### config.mk
export PLATFORM = asap7
export DESIGN_NAME = systolic_drain_unit_flat
export DESIGN_NICKNAME = d
export VERILOG_FILES = /design/src/rtl/tc_pkg.sv /design/src/rtl/systolic_drain_unit_if.sv /design/src/rtl/sat_narrow.sv /design/src/rtl/systolic_drain_unit.sv /design/src/flat_wrapper.sv
export SDC_FILE = /design/constraint.sdc
export NUM_CORES = 1
export LEC_CHECK = 0
export BUFFER_PORTS_ARGS = -buffer_cell BUFx4_ASAP7_75t_R
export CAP_MARGIN = 40
export CORE_MARGIN = 1
export CORE_UTILIZATION = 52
export CORNER = TC
export CTS_BUF_LIST = BUFx16f_ASAP7_75t_R
export DETAILED_ROUTE_END_ITERATION = 8
export GPL_TIMING_DRIVEN = 0
export HOLD_SLACK_MARGIN = 3.0
export PLACE_DENSITY_LB_ADDON = 0.15
export SYNTH_ARGS = -nofsm -noshare
export SYNTH_HDL_FRONTEND = slang
export SYNTH_SLANG_ARGS = --single-unit
### constraint.sdc
# times in ps, capacitances in fF
create_clock -name clk -period 340 [get_ports clk]
set_input_delay 51 -clock clk [delete_from_list [all_inputs] [get_ports clk]]
set_output_delay 51 -clock clk [all_outputs]
set_load 5 [all_outputs]
### src/rtl/tc_pkg.sv
// Shared types and constants for the 4x4 tensor-core systolic array and its
// register-file return path.
package tc_pkg;

   localparam int ARRAY_DIM = 4;
   localparam int WARP_SIZE = 8;
   localparam int NUM_PE    = ARRAY_DIM * ARRAY_DIM;

   typedef enum logic [2:0] {
      IDLE    = 3'd0,
      CAPTURE = 3'd1,
      WB0     = 3'd2,
      WB1     = 3'd3,
      CLEAR   = 3'd4,
      DONE    = 3'd5
   } drain_state_t;

endpackage

### src/rtl/systolic_drain_unit_if.sv
// Register-file write-back channel: one 8-lane beat per valid/ready transfer,
// with per-lane saturation flags and a beat index selecting the row pair.
interface systolic_drain_unit_if
   import tc_pkg::*;
#(
   parameter int DATA_WIDTH = 16
) ();

   logic                                  wb_valid;
   logic                                  wb_ready;
   logic                                  wb_beat;
   logic [WARP_SIZE-1:0][DATA_WIDTH-1:0]  wb_data;
   logic [WARP_SIZE-1:0]                  wb_sat;

   modport master (
      output wb_valid,
      output wb_beat,
      output wb_data,
      output wb_sat,
      input  wb_ready
   );

   modport slave (
      input  wb_valid,
      input  wb_beat,
      input  wb_data,
      input  wb_sat,
      output wb_ready
   );

endinterface

### src/rtl/sat_narrow.sv
// Narrows one signed accumulator to DATA_WIDTH, either clamping to the signed
// range (flagging the clamp) or simply keeping the low bits.
module sat_narrow #(
   parameter int ACC_WIDTH  = 32,
   parameter int DATA_WIDTH = 16,
   parameter bit SATURATE   = 1'b1
) (
   input  logic [ACC_WIDTH-1:0]  acc,
   output logic [DATA_WIDTH-1:0] val,
   output logic                  sat
);

   // The value fits iff every bit from the sign bit down to the narrow sign bit agrees.
   logic [ACC_WIDTH-DATA_WIDTH:0] upper;
   logic                          overflow;

   assign upper    = acc[ACC_WIDTH-1:DATA_WIDTH-1];
   assign overflow = SATURATE && !((&upper) || !(|upper));

   // NOTE: combinational blocks use blocking '=' and give every output a default
   // first, so no path through the block can leave a value held (no latch).
   always_comb begin
      val = acc[DATA_WIDTH-1:0];
      sat = overflow;
      if (overflow) begin
         val = acc[ACC_WIDTH-1] ? {1'b1, {(DATA_WIDTH-1){1'b0}}}
                                : {1'b0, {(DATA_WIDTH-1){1'b1}}};
      end
   end

endmodule

### src/rtl/systolic_drain_unit.sv
// Drains the 16 PE accumulators after a matmul: snapshot + narrow, write back as
// two 8-lane beats, then pulse an accumulator clear and a completion strobe.
module systolic_drain_unit
   import tc_pkg::*;
#(
   parameter int DATA_WIDTH = 16,
   parameter int ACC_WIDTH  = 32,
   parameter bit SATURATE   = 1'b1
) (
   input  logic                               clk,
   input  logic                               reset_n,
   input  logic                               matmul_done,
   input  logic                               pause,
   input  logic [NUM_PE-1:0][ACC_WIDTH-1:0]   pe_acc,
   systolic_drain_unit_if.master              wb,
   output logic                               acc_clear,
   output logic                               drain_busy,
   output logic                               drain_done
);

   drain_state_t                          state_q, state_d;
   logic                                  done_q, done_d;
   logic [NUM_PE-1:0][DATA_WIDTH-1:0]     snap_val_q, snap_val_d;
   logic [NUM_PE-1:0]                     snap_sat_q, snap_sat_d;

   logic [NUM_PE-1:0][DATA_WIDTH-1:0]     narrow_val;
   logic [NUM_PE-1:0]                     narrow_sat;

   logic                                  start;
   logic                                  in_wb;
   logic                                  beat_sel;
   logic                                  valid;
   logic [WARP_SIZE-1:0][DATA_WIDTH-1:0]  data_mux;
   logic [WARP_SIZE-1:0]                  sat_mux;

   for (genvar k = 0; k < NUM_PE; k++) begin : g_narrow
      sat_narrow #(
         .ACC_WIDTH  (ACC_WIDTH),
         .DATA_WIDTH (DATA_WIDTH),
         .SATURATE   (SATURATE)
      ) u_sat_narrow (
         .acc (pe_acc[k]),
         .val (narrow_val[k]),
         .sat (narrow_sat[k])
      );
   end

   assign start    = matmul_done & ~done_q;
   assign in_wb    = (state_q == WB0) || (state_q == WB1);
   assign beat_sel = (state_q == WB1);
   assign valid    = in_wb & ~pause;

   always_comb begin
      state_d    = state_q;
      done_d     = matmul_done;
      snap_val_d = snap_val_q;
      snap_sat_d = snap_sat_q;
      // pause freezes every state except IDLE, so start edges are never lost.
      unique case (state_q)
         IDLE:    if (start) state_d = CAPTURE;
         CAPTURE: if (!pause) begin
            snap_val_d = narrow_val;
            snap_sat_d = narrow_sat;
            state_d    = WB0;
         end
         WB0:     if (valid && wb.wb_ready) state_d = WB1;
         WB1:     if (valid && wb.wb_ready) state_d = CLEAR;
         CLEAR:   if (!pause) state_d = DONE;
         DONE:    if (!pause) state_d = IDLE;
         default: state_d = IDLE;
      endcase
   end

   // Lane i of beat b is PE index b*WARP_SIZE + i; outside write-back everything reads 0.
   always_comb begin
      data_mux = '0;
      sat_mux  = '0;
      if (in_wb) begin
         for (int i = 0; i < WARP_SIZE; i++) begin
            if (beat_sel) begin
               data_mux[i] = snap_val_q[WARP_SIZE+i];
               sat_mux[i]  = snap_sat_q[WARP_SIZE+i];
            end else begin
               data_mux[i] = snap_val_q[i];
               sat_mux[i]  = snap_sat_q[i];
            end
         end
      end
   end

   assign wb.wb_valid = valid;
   assign wb.wb_beat  = beat_sel;
   assign wb.wb_data  = data_mux;
   assign wb.wb_sat   = sat_mux;
   assign acc_clear   = (state_q == CLEAR) & ~pause;
   assign drain_done  = (state_q == DONE) & ~pause;
   assign drain_busy  = (state_q != IDLE);

   // NOTE: sequential state uses non-blocking '<=' so every flop samples the
   // pre-edge values; the snapshot array is reset too, so read-back after reset is a
   // defined zero rather than X.
   always_ff @(posedge clk or negedge reset_n) begin
      if (!reset_n) begin
         state_q    <= IDLE;
         done_q     <= 1'b0;
         snap_val_q <= '0;
         snap_sat_q <= '0;
      end else begin
         state_q    <= state_d;
         done_q     <= done_d;
         snap_val_q <= snap_val_d;
         snap_sat_q <= snap_sat_d;
      end
   end

endmodule

### src/flat_wrapper.sv
// flat-port wrapper written by rule: the top's interface ports become plain ports
module systolic_drain_unit_flat import tc_pkg::*;
#(
   parameter int DATA_WIDTH = 16,
   parameter int ACC_WIDTH  = 32,
   parameter bit SATURATE   = 1'b1
)
  (clk, reset_n, matmul_done, pause, pe_acc, acc_clear, drain_busy, drain_done, wb_wb_valid, wb_wb_beat, wb_wb_data, wb_wb_sat, wb_wb_ready);
  systolic_drain_unit_if #(.DATA_WIDTH(DATA_WIDTH)) wb_i ();
  input  logic clk;
  input  logic reset_n;
  input  logic matmul_done;
  input  logic pause;
  input  logic [NUM_PE-1:0][ACC_WIDTH-1:0] pe_acc;
  output logic acc_clear;
  output logic drain_busy;
  output logic drain_done;
  output wire logic [$bits(wb_i.wb_valid)-1:0] wb_wb_valid;
  output wire logic [$bits(wb_i.wb_beat)-1:0] wb_wb_beat;
  output wire logic [$bits(wb_i.wb_data)-1:0] wb_wb_data;
  output wire logic [$bits(wb_i.wb_sat)-1:0] wb_wb_sat;
  input wire logic [$bits(wb_i.wb_ready)-1:0] wb_wb_ready;
  assign wb_wb_valid = wb_i.wb_valid;
  assign wb_wb_beat = wb_i.wb_beat;
  assign wb_wb_data = wb_i.wb_data;
  assign wb_wb_sat = wb_i.wb_sat;
  assign wb_i.wb_ready = wb_wb_ready;
  systolic_drain_unit #(.DATA_WIDTH(DATA_WIDTH), .ACC_WIDTH(ACC_WIDTH), .SATURATE(SATURATE)) u_core (.clk(clk), .reset_n(reset_n), .matmul_done(matmul_done), .pause(pause), .pe_acc(pe_acc), .wb(wb_i), .acc_clear(acc_clear), .drain_busy(drain_busy), .drain_done(drain_done));
endmodule
==> results.sh, run 1 <==
export IMPL_status="complete, but fails checks"
export IMPL_violations="negative setup slack"
export IMPL_via_per_inst=7.89
export IMPL_critical_path_max_stage_delay_ps=59
export IMPL_dp_hpwl_um=6250
export IMPL_rsz0062_at_grt="true"
export IMPL_path_common_cell="BUFx6f"
export IMPL_numCtsBuffers=17
export IMPL_dpl_instance_area_um2=321
export IMPL_ys_types=28
export IMPL_cp_arrival_ps=317
export IMPL_worstSetupStartpointType="flip-flop"
export IMPL_grt_max_degree=97
export IMPL_critPathCaptureType="output port"
export IMPL_relSlewSlack_pct=27.0
export IMPL_grt_pass1_vias=20200
export IMPL_tritoncts="built"
export IMPL_routedWlPerCell_um=2.92
export IMPL_holdWs_ps=9.04
export IMPL_pre_cts_ws_ps=-33.1
export IMPL_setup_ws_ps=-28.4
export IMPL_slew_viol_final=0
export IMPL_netlist_area_um2=236
export IMPL_synth_xor_area_share_pct=0
export IMPL_gp_congestion=0.680
export IMPL_fp_dieH_um=23.3
export IMPL_clock_latency_ps=72
export IMPL_synth_comb_area_leader="compound AO/OA/AOI/OAI gates"
export IMPL_cts_max_path_buffers=3
export IMPL_path_buf_inv=6
export IMPL_synth_simple_area_share_pct=16.8
export IMPL_finish_utilization_pct=75.1
export IMPL_clock_sink_count=276
export IMPL_ys_ff_latch=276
export IMPL_crit_type="flip-flop to output port"
export IMPL_drt_first_pass_iters=5
export IMPL_fin_setup_tns_ps=-3035
export IMPL_synthToLayoutAreaGrowth_pct=42.5
export IMPL_setup_viol=136
export IMPL_fin_skew_ps=6.37
export IMPL_maxCapViolCount=0
export IMPL_stdcell_area_um2=336
export IMPL_crit_chain="BUFx6f -> INVx4 -> OR3x1 -> BUFx6f -> BUFx12f -> BUFx12f -> OAI22x1 -> BUFx6f"
export IMPL_wl_um=7890
export IMPL_layout_nets=3049
export IMPL_grt_first_pass_wirelength_um=11400
export IMPL_track_usage_pct=17.0
export IMPL_synth_seq_area_share_pct=44.3
export IMPL_die_w_um=23.3
export IMPL_r2r_start="u_core.state_q[0]$_DFFE_PN0P_"
export IMPL_drc=0
export IMPL_max_freq_mhz=2710
export IMPL_min_path_type="input port to flip-flop"
export IMPL_root_buffer="BUFx16f"
export IMPL_synthAdderAreaFrac_pct=0
export IMPL_die_area_um2=543
export IMPL_final_common_cell="BUFx4"
export IMPL_syn_mean_instance_area_um2=0.152
export IMPL_worstHoldStart="matmul_done"
export IMPL_worst_pin_slew_ps=234
export IMPL_initial_core_util_pct=52.7
export IMPL_diodes=0
export IMPL_critPathMaxFanout=10
export IMPL_io_pins=658
export IMPL_yosysWarnings=1
export IMPL_synthCells=1558
export IMPL_slowest_stage="DFFASRHQNx1"
export IMPL_htree_levels=1
export IMPL_crit_start="u_core.state_q[0]$_DFFE_PN0P_"
export IMPL_grt_overflow_total=0
export IMPL_power_leakage_nw=282
export IMPL_drt_iter0_markers=851
export IMPL_postRouteAntennaNets=0
export IMPL_io_buffers=657
export IMPL_cp_required_ps=289
export IMPL_layout_common_cells="BUFx4 (592), INVx1 (292), DFFASRHQNx1 (276), TIEHIx1 (276), AND2x2 (256)"
export IMPL_power_density_nw_per_um2=20000
export IMPL_coreArea_um2=448
export IMPL_clk_pin_slew_worst_paths_ps=15
export IMPL_synth_compound_area_share_pct=27.8
export IMPL_layout_drive_gt1_share_pct=53.5
export IMPL_finalHoldViolations=0
export IMPL_ir_drop_mv=13.5
export IMPL_post_route_period_util_pct=108
export IMPL_crit_family="buffers and inverters"
export IMPL_min_period_ps=368
export IMPL_via_count=21300
export IMPL_rows=78
-- path summary, 6_finish.rpt --
check	end	slack, ps	depth (start not counted)
hold reg to reg	u_core.snap_val_q[191]$_DFFE_PN0P_	76	2
max in group asynchronous	u_core.snap_val_q[122]$_DFFE_PN0P_	172	4
min in group asynchronous	u_core.snap_val_q[205]$_DFFE_PN0P_	10	3
hold / removal	u_core.done_q$_DFF_PN0_	9	2
setup reg to reg	u_core.snap_sat_q[13]$_DFFE_PN0P_	23	8
setup / recovery	wb_wb_data[107]	-28	8
-- stage by stage --
step | power [mW] | instances
2_1_floorplan | 4.51 | 1833
3_3_place_gp | 5.57 | 2646
3_5_place_dp | 5.62 | 2649
4_1_cts | 6.67 | 2696
5_1_grt | 6.91 | 2698
6_report | 6.73 | 2698
-- worst reg2reg max path: stages, from the launching register on --
cell,delay [ps]
DFFASRHQNx1,61
BUFx6f,25
INVx4,7
BUFx3,17
AND4x2,37
BUFx2,45
OA211x2,52
BUFx6f,28
AO221x2,26
-- kinds of logic after synthesis --
logic type,after synthesis
AO/OA/AOI/OAI,443
buffers and inverters,419
flip-flops,276
other,1
AND/OR/NAND/NOR,419
-- layer usage --
metal  routed length, µm  global-route usage [%]  vias up
M5                   618                    6.90        4
M7                     0                       0        -
M3                  3510                    32.5     2352
M1                     -                       -     7384
M2                  2190                    35.6    11000
M6                     7                   0.138        0
M4                  1560                    9.23      499
-- power breakdown --
| part | switching (mW) | internal [mW] |
|---|---|---|
| clock | 0.353 | 0.358 |
| combinational | 1.89 | 2.04 |
| sequential | 0.396 | 1.69 |
| total | 2.64 | 4.09 |
-- final cells by class --
type	count	area, µm²
tie cells	276	12.1
plain buffers	124	16.8
multi-input cells	862	105
repair buffers	680	73.6
fillers	2225	112
flip-flops and latches	276	105
clock inverters	12	0.875
well taps	156	4.55
clock buffers	17	5.45
inverters	295	13.0
-- sequential cells by signal, indices dropped and copies added, names as in the netlist --
| register | count |
|---|---|
| u_core.snap_val_q | 256 |
| u_core.snap_sat_q | 16 |
| u_core.state_q | 3 |
| u_core.done_q | 1 |
-- what timing repair did --
| item | CTS | global route |
|---|---|---|
| cloned | 5 | 0 |
| setup buffers | 10 | 2 |
| gates resized for setup | 207 | 34 |
| hold endpoints to repair | 6 | 0 |
| pin swaps | 8 | 20 |
| setup endpoints to repair | 137 | 137 |
| hold buffers | 3 | 0 |
-- synth_stat cells, drive strengths merged --
master / count / area, µm²
OAI22: 136 / 19.8
INV: 295 / 13.0
AO221: 256 / 41.0
DFFASRHQN: 276 / 105
AND4: 35 / 3.60
AO32: 1 / 0.117
AND3: 6 / 0.525
OR4: 34 / 3.50
BUF: 124 / 13.0
TIEHI: 1 / 0.0437
AO21: 34 / 2.97
AND2: 256 / 22.4
NOR3: 1 / 0.160
AND5: 32 / 3.73
OR3: 4 / 0.350
NOR2: 3 / 0.262
OA211: 16 / 1.87
OR5: 32 / 3.73
NAND2: 16 / 1.40
No activity file was read; power rests on OpenSTA's default activity.
==> run 2, diff against run 1 <==
==> constraint.sdc (replaced) <==
# times in ps, capacitances in fF
create_clock -name clk -period 340 [get_ports clk]
set_input_delay 34 -clock clk [delete_from_list [all_inputs] [get_ports clk]]
set_output_delay 34 -clock clk [all_outputs]
set_load 5 [all_outputs]
==> run 2 against run 1 <==
Effect of this change:
- the flow still finishes with violations (negative setup slack)
- setup slack improved by 16 ps
- count of clock-buffer cells in the layout unchanged
- hold slack got worse by 2.4 ps
- register-to-register slack about the same
- utilization decreased by 0.27 points
- critical path type unchanged
- sequential power about the same
- first-iteration DRC count increased by 3.5%
- wire length decreased by 0.43%
- clock skew decreased by 0.30 ps
- critical endpoint unchanged
- non-clock buffer count decreased by 1
- sequential share of layout area increased by 0.11 points
- via count decreased by 0.18%
==> results.sh, run 2 (same netlist as run 1, synthesis figures left out) <==
export IMPL_status="complete, but fails checks"
export IMPL_violations="negative setup slack"
export IMPL_clock_sink_count=276
export IMPL_routedWlPerCell_um=2.91
export IMPL_cts_max_path_buffers=3
export IMPL_pre_cts_ws_ps=-16.1
export IMPL_post_place_cells=2649
export IMPL_crit_type="flip-flop to output port"
export IMPL_die_area_um2=543
export IMPL_drc=0
export IMPL_io_buffers=657
export IMPL_io_pins=658
export IMPL_critPathMaxFanout=10
export IMPL_crit_start="u_core.state_q[0]$_DFFE_PN0P_"
export IMPL_stdcell_count=2697
export IMPL_min_period_ps=352
export IMPL_top_regs="u_core.snap_val_q (256), u_core.snap_sat_q (16), u_core.state_q (3)"
export IMPL_dpl_instance_area_um2=321
export IMPL_power_leakage_nw=279
export IMPL_drt_first_pass_iters=4
export IMPL_ir_drop_mv=13.4
export IMPL_finalHoldViolations=0
export IMPL_stdcell_area_um2=335
export IMPL_setup_viol=130
export IMPL_relSlewSlack_pct=13.1
export IMPL_rows=78
export IMPL_cp_required_ps=306
export IMPL_grt_overflow_total=0
export IMPL_r2r_start="u_core.state_q[0]$_DFFE_PN0P_"
export IMPL_initial_core_util_pct=52.7
export IMPL_worstHoldStart="pe_acc[127]"
export IMPL_root_buffer="BUFx16f"
export IMPL_coreArea_um2=448
export IMPL_power_density_nw_per_um2=19900
export IMPL_max_freq_mhz=2840
export IMPL_cp_arrival_ps=318
export IMPL_grt_max_degree=97
export IMPL_largest_register_ffs=256
export IMPL_grt_pass1_vias=20200
export IMPL_slew_viol_final=0
export IMPL_final_common_cell="BUFx4"
export IMPL_via_per_inst=7.88
export IMPL_gp_congestion=0.680
export IMPL_dp_hpwl_um=6250
export IMPL_fp_dieH_um=23.3
export IMPL_track_usage_pct=17.0
export IMPL_clk_pin_slew_worst_paths_ps=17
export IMPL_maxCapViolCount=0
export IMPL_postRouteAntennaNets=0
export IMPL_tritoncts="built"
export IMPL_grt_first_pass_wirelength_um=11400
export IMPL_worstSetupStartpointType="flip-flop"
export IMPL_layout_drive_gt1_share_pct=53.5
export IMPL_clock_latency_ps=71
export IMPL_min_path_type="input port to flip-flop"
export IMPL_layout_nets=3048
export IMPL_die_w_um=23.3
export IMPL_critPathCaptureType="output port"
export IMPL_worst_pin_slew_ps=278
export IMPL_drt_iter0_markers=881
export IMPL_numCtsBuffers=17
export IMPL_setup_ws_ps=-12.0
export IMPL_htree_levels=1
export IMPL_totalPowerFinal_mw=6.66
export IMPL_fin_skew_ps=6.07
export IMPL_wl_um=7850
export IMPL_layout_common_cells="BUFx4 (605), INVx1 (293), DFFASRHQNx1 (276), TIEHIx1 (276), AND2x2 (256)"
export IMPL_post_route_period_util_pct=104
export IMPL_via_count=21200
export IMPL_synthToLayoutAreaGrowth_pct=42.0
export IMPL_rsz0062_at_grt="true"
export IMPL_top_register="u_core.snap_val_q"
export IMPL_diodes=0
[run 2: changes by cell type in the layout (fill, tap and decap cells not counted), sizes merged]
cell  change
BUF       -1
[run 2: metal layers]
layer | global-route usage (%) | up-vias | routed length, µm
M1 | - | 7382 | -
M2 | 35.6 | 11000 | 2180
M3 | 32.5 | 2390 | 3490
M4 | 9.20 | 489 | 1570
M5 | 6.90 | 4 | 610
M6 | 0.138 | 0 | 7
M7 | 0 | - | 0
[run 2: power by group]
| group | leakage [nW] | switching [mW] | total (mW) | internal [mW] |
|---|---|---|---|---|
| Combinational | 221 | 1.88 | 3.87 | 1.99 |
| Clock | 9.62 | 0.353 | 0.711 | 0.358 |
| Sequential | 48.2 | 0.395 | 2.08 | 1.69 |
| Total | 279 | 2.62 | 6.66 | 4.04 |
[run 2: path summary, 6_finish.rpt]
kind	to	depth (start not counted)	slack, ps
setup / recovery	wb_wb_data[107]	8	-12
hold reg to reg	u_core.snap_val_q[159]$_DFFE_PN0P_	2	76
min in group asynchronous	u_core.snap_val_q[205]$_DFFE_PN0P_	4	10
hold / removal	u_core.snap_val_q[63]$_DFFE_PN0P_	3	7
setup reg to reg	u_core.snap_val_q[221]$_DFFE_PN0P_	8	23
max in group asynchronous	u_core.snap_val_q[1]$_DFFE_PN0P_	6	131
[run 2: final cells by class]
type                       instances  area (µm²)
tap                              156        4.55
fill                            2221         113
timing repair buffer             679        72.5
buffer                           124        16.6
tie                              276        12.1
inverter                         295        13.0
clock buffer                      17        5.45
sequential                       276         105
clock inverter                    12       0.875
multi-input combinational        862         105
[run 2: critical path, stage by stage, from the launching register on]
cell and delay, ps:
DFFASRHQNx1 60, BUFx6f 23, INVx4 6, OR3x1 36, BUFx6f 28, BUFx12f 23
BUFx12f 21, OAI22x1 20, BUFx6f 25
[run 2: metrics by stage]
stage	util, %	hold WS [ps]	setup TNS (ps)
floorplan	-	12.8	0
global placement	71.3	47.9	-156
detailed placement	71.7	31.6	-298
CTS	74.7	3.81	-1276
global route	74.8	3.60	-2571
finish	74.8	6.61	-795
[run 2: what timing repair did]
action	CTS	global route
gates resized for setup	195	13
endpoints found under the hold margin	100	2
setup buffers	8	0
pin swaps	7	9
gates cloned	4	0
hold buffers	5	2
endpoints found under the setup margin	137	137
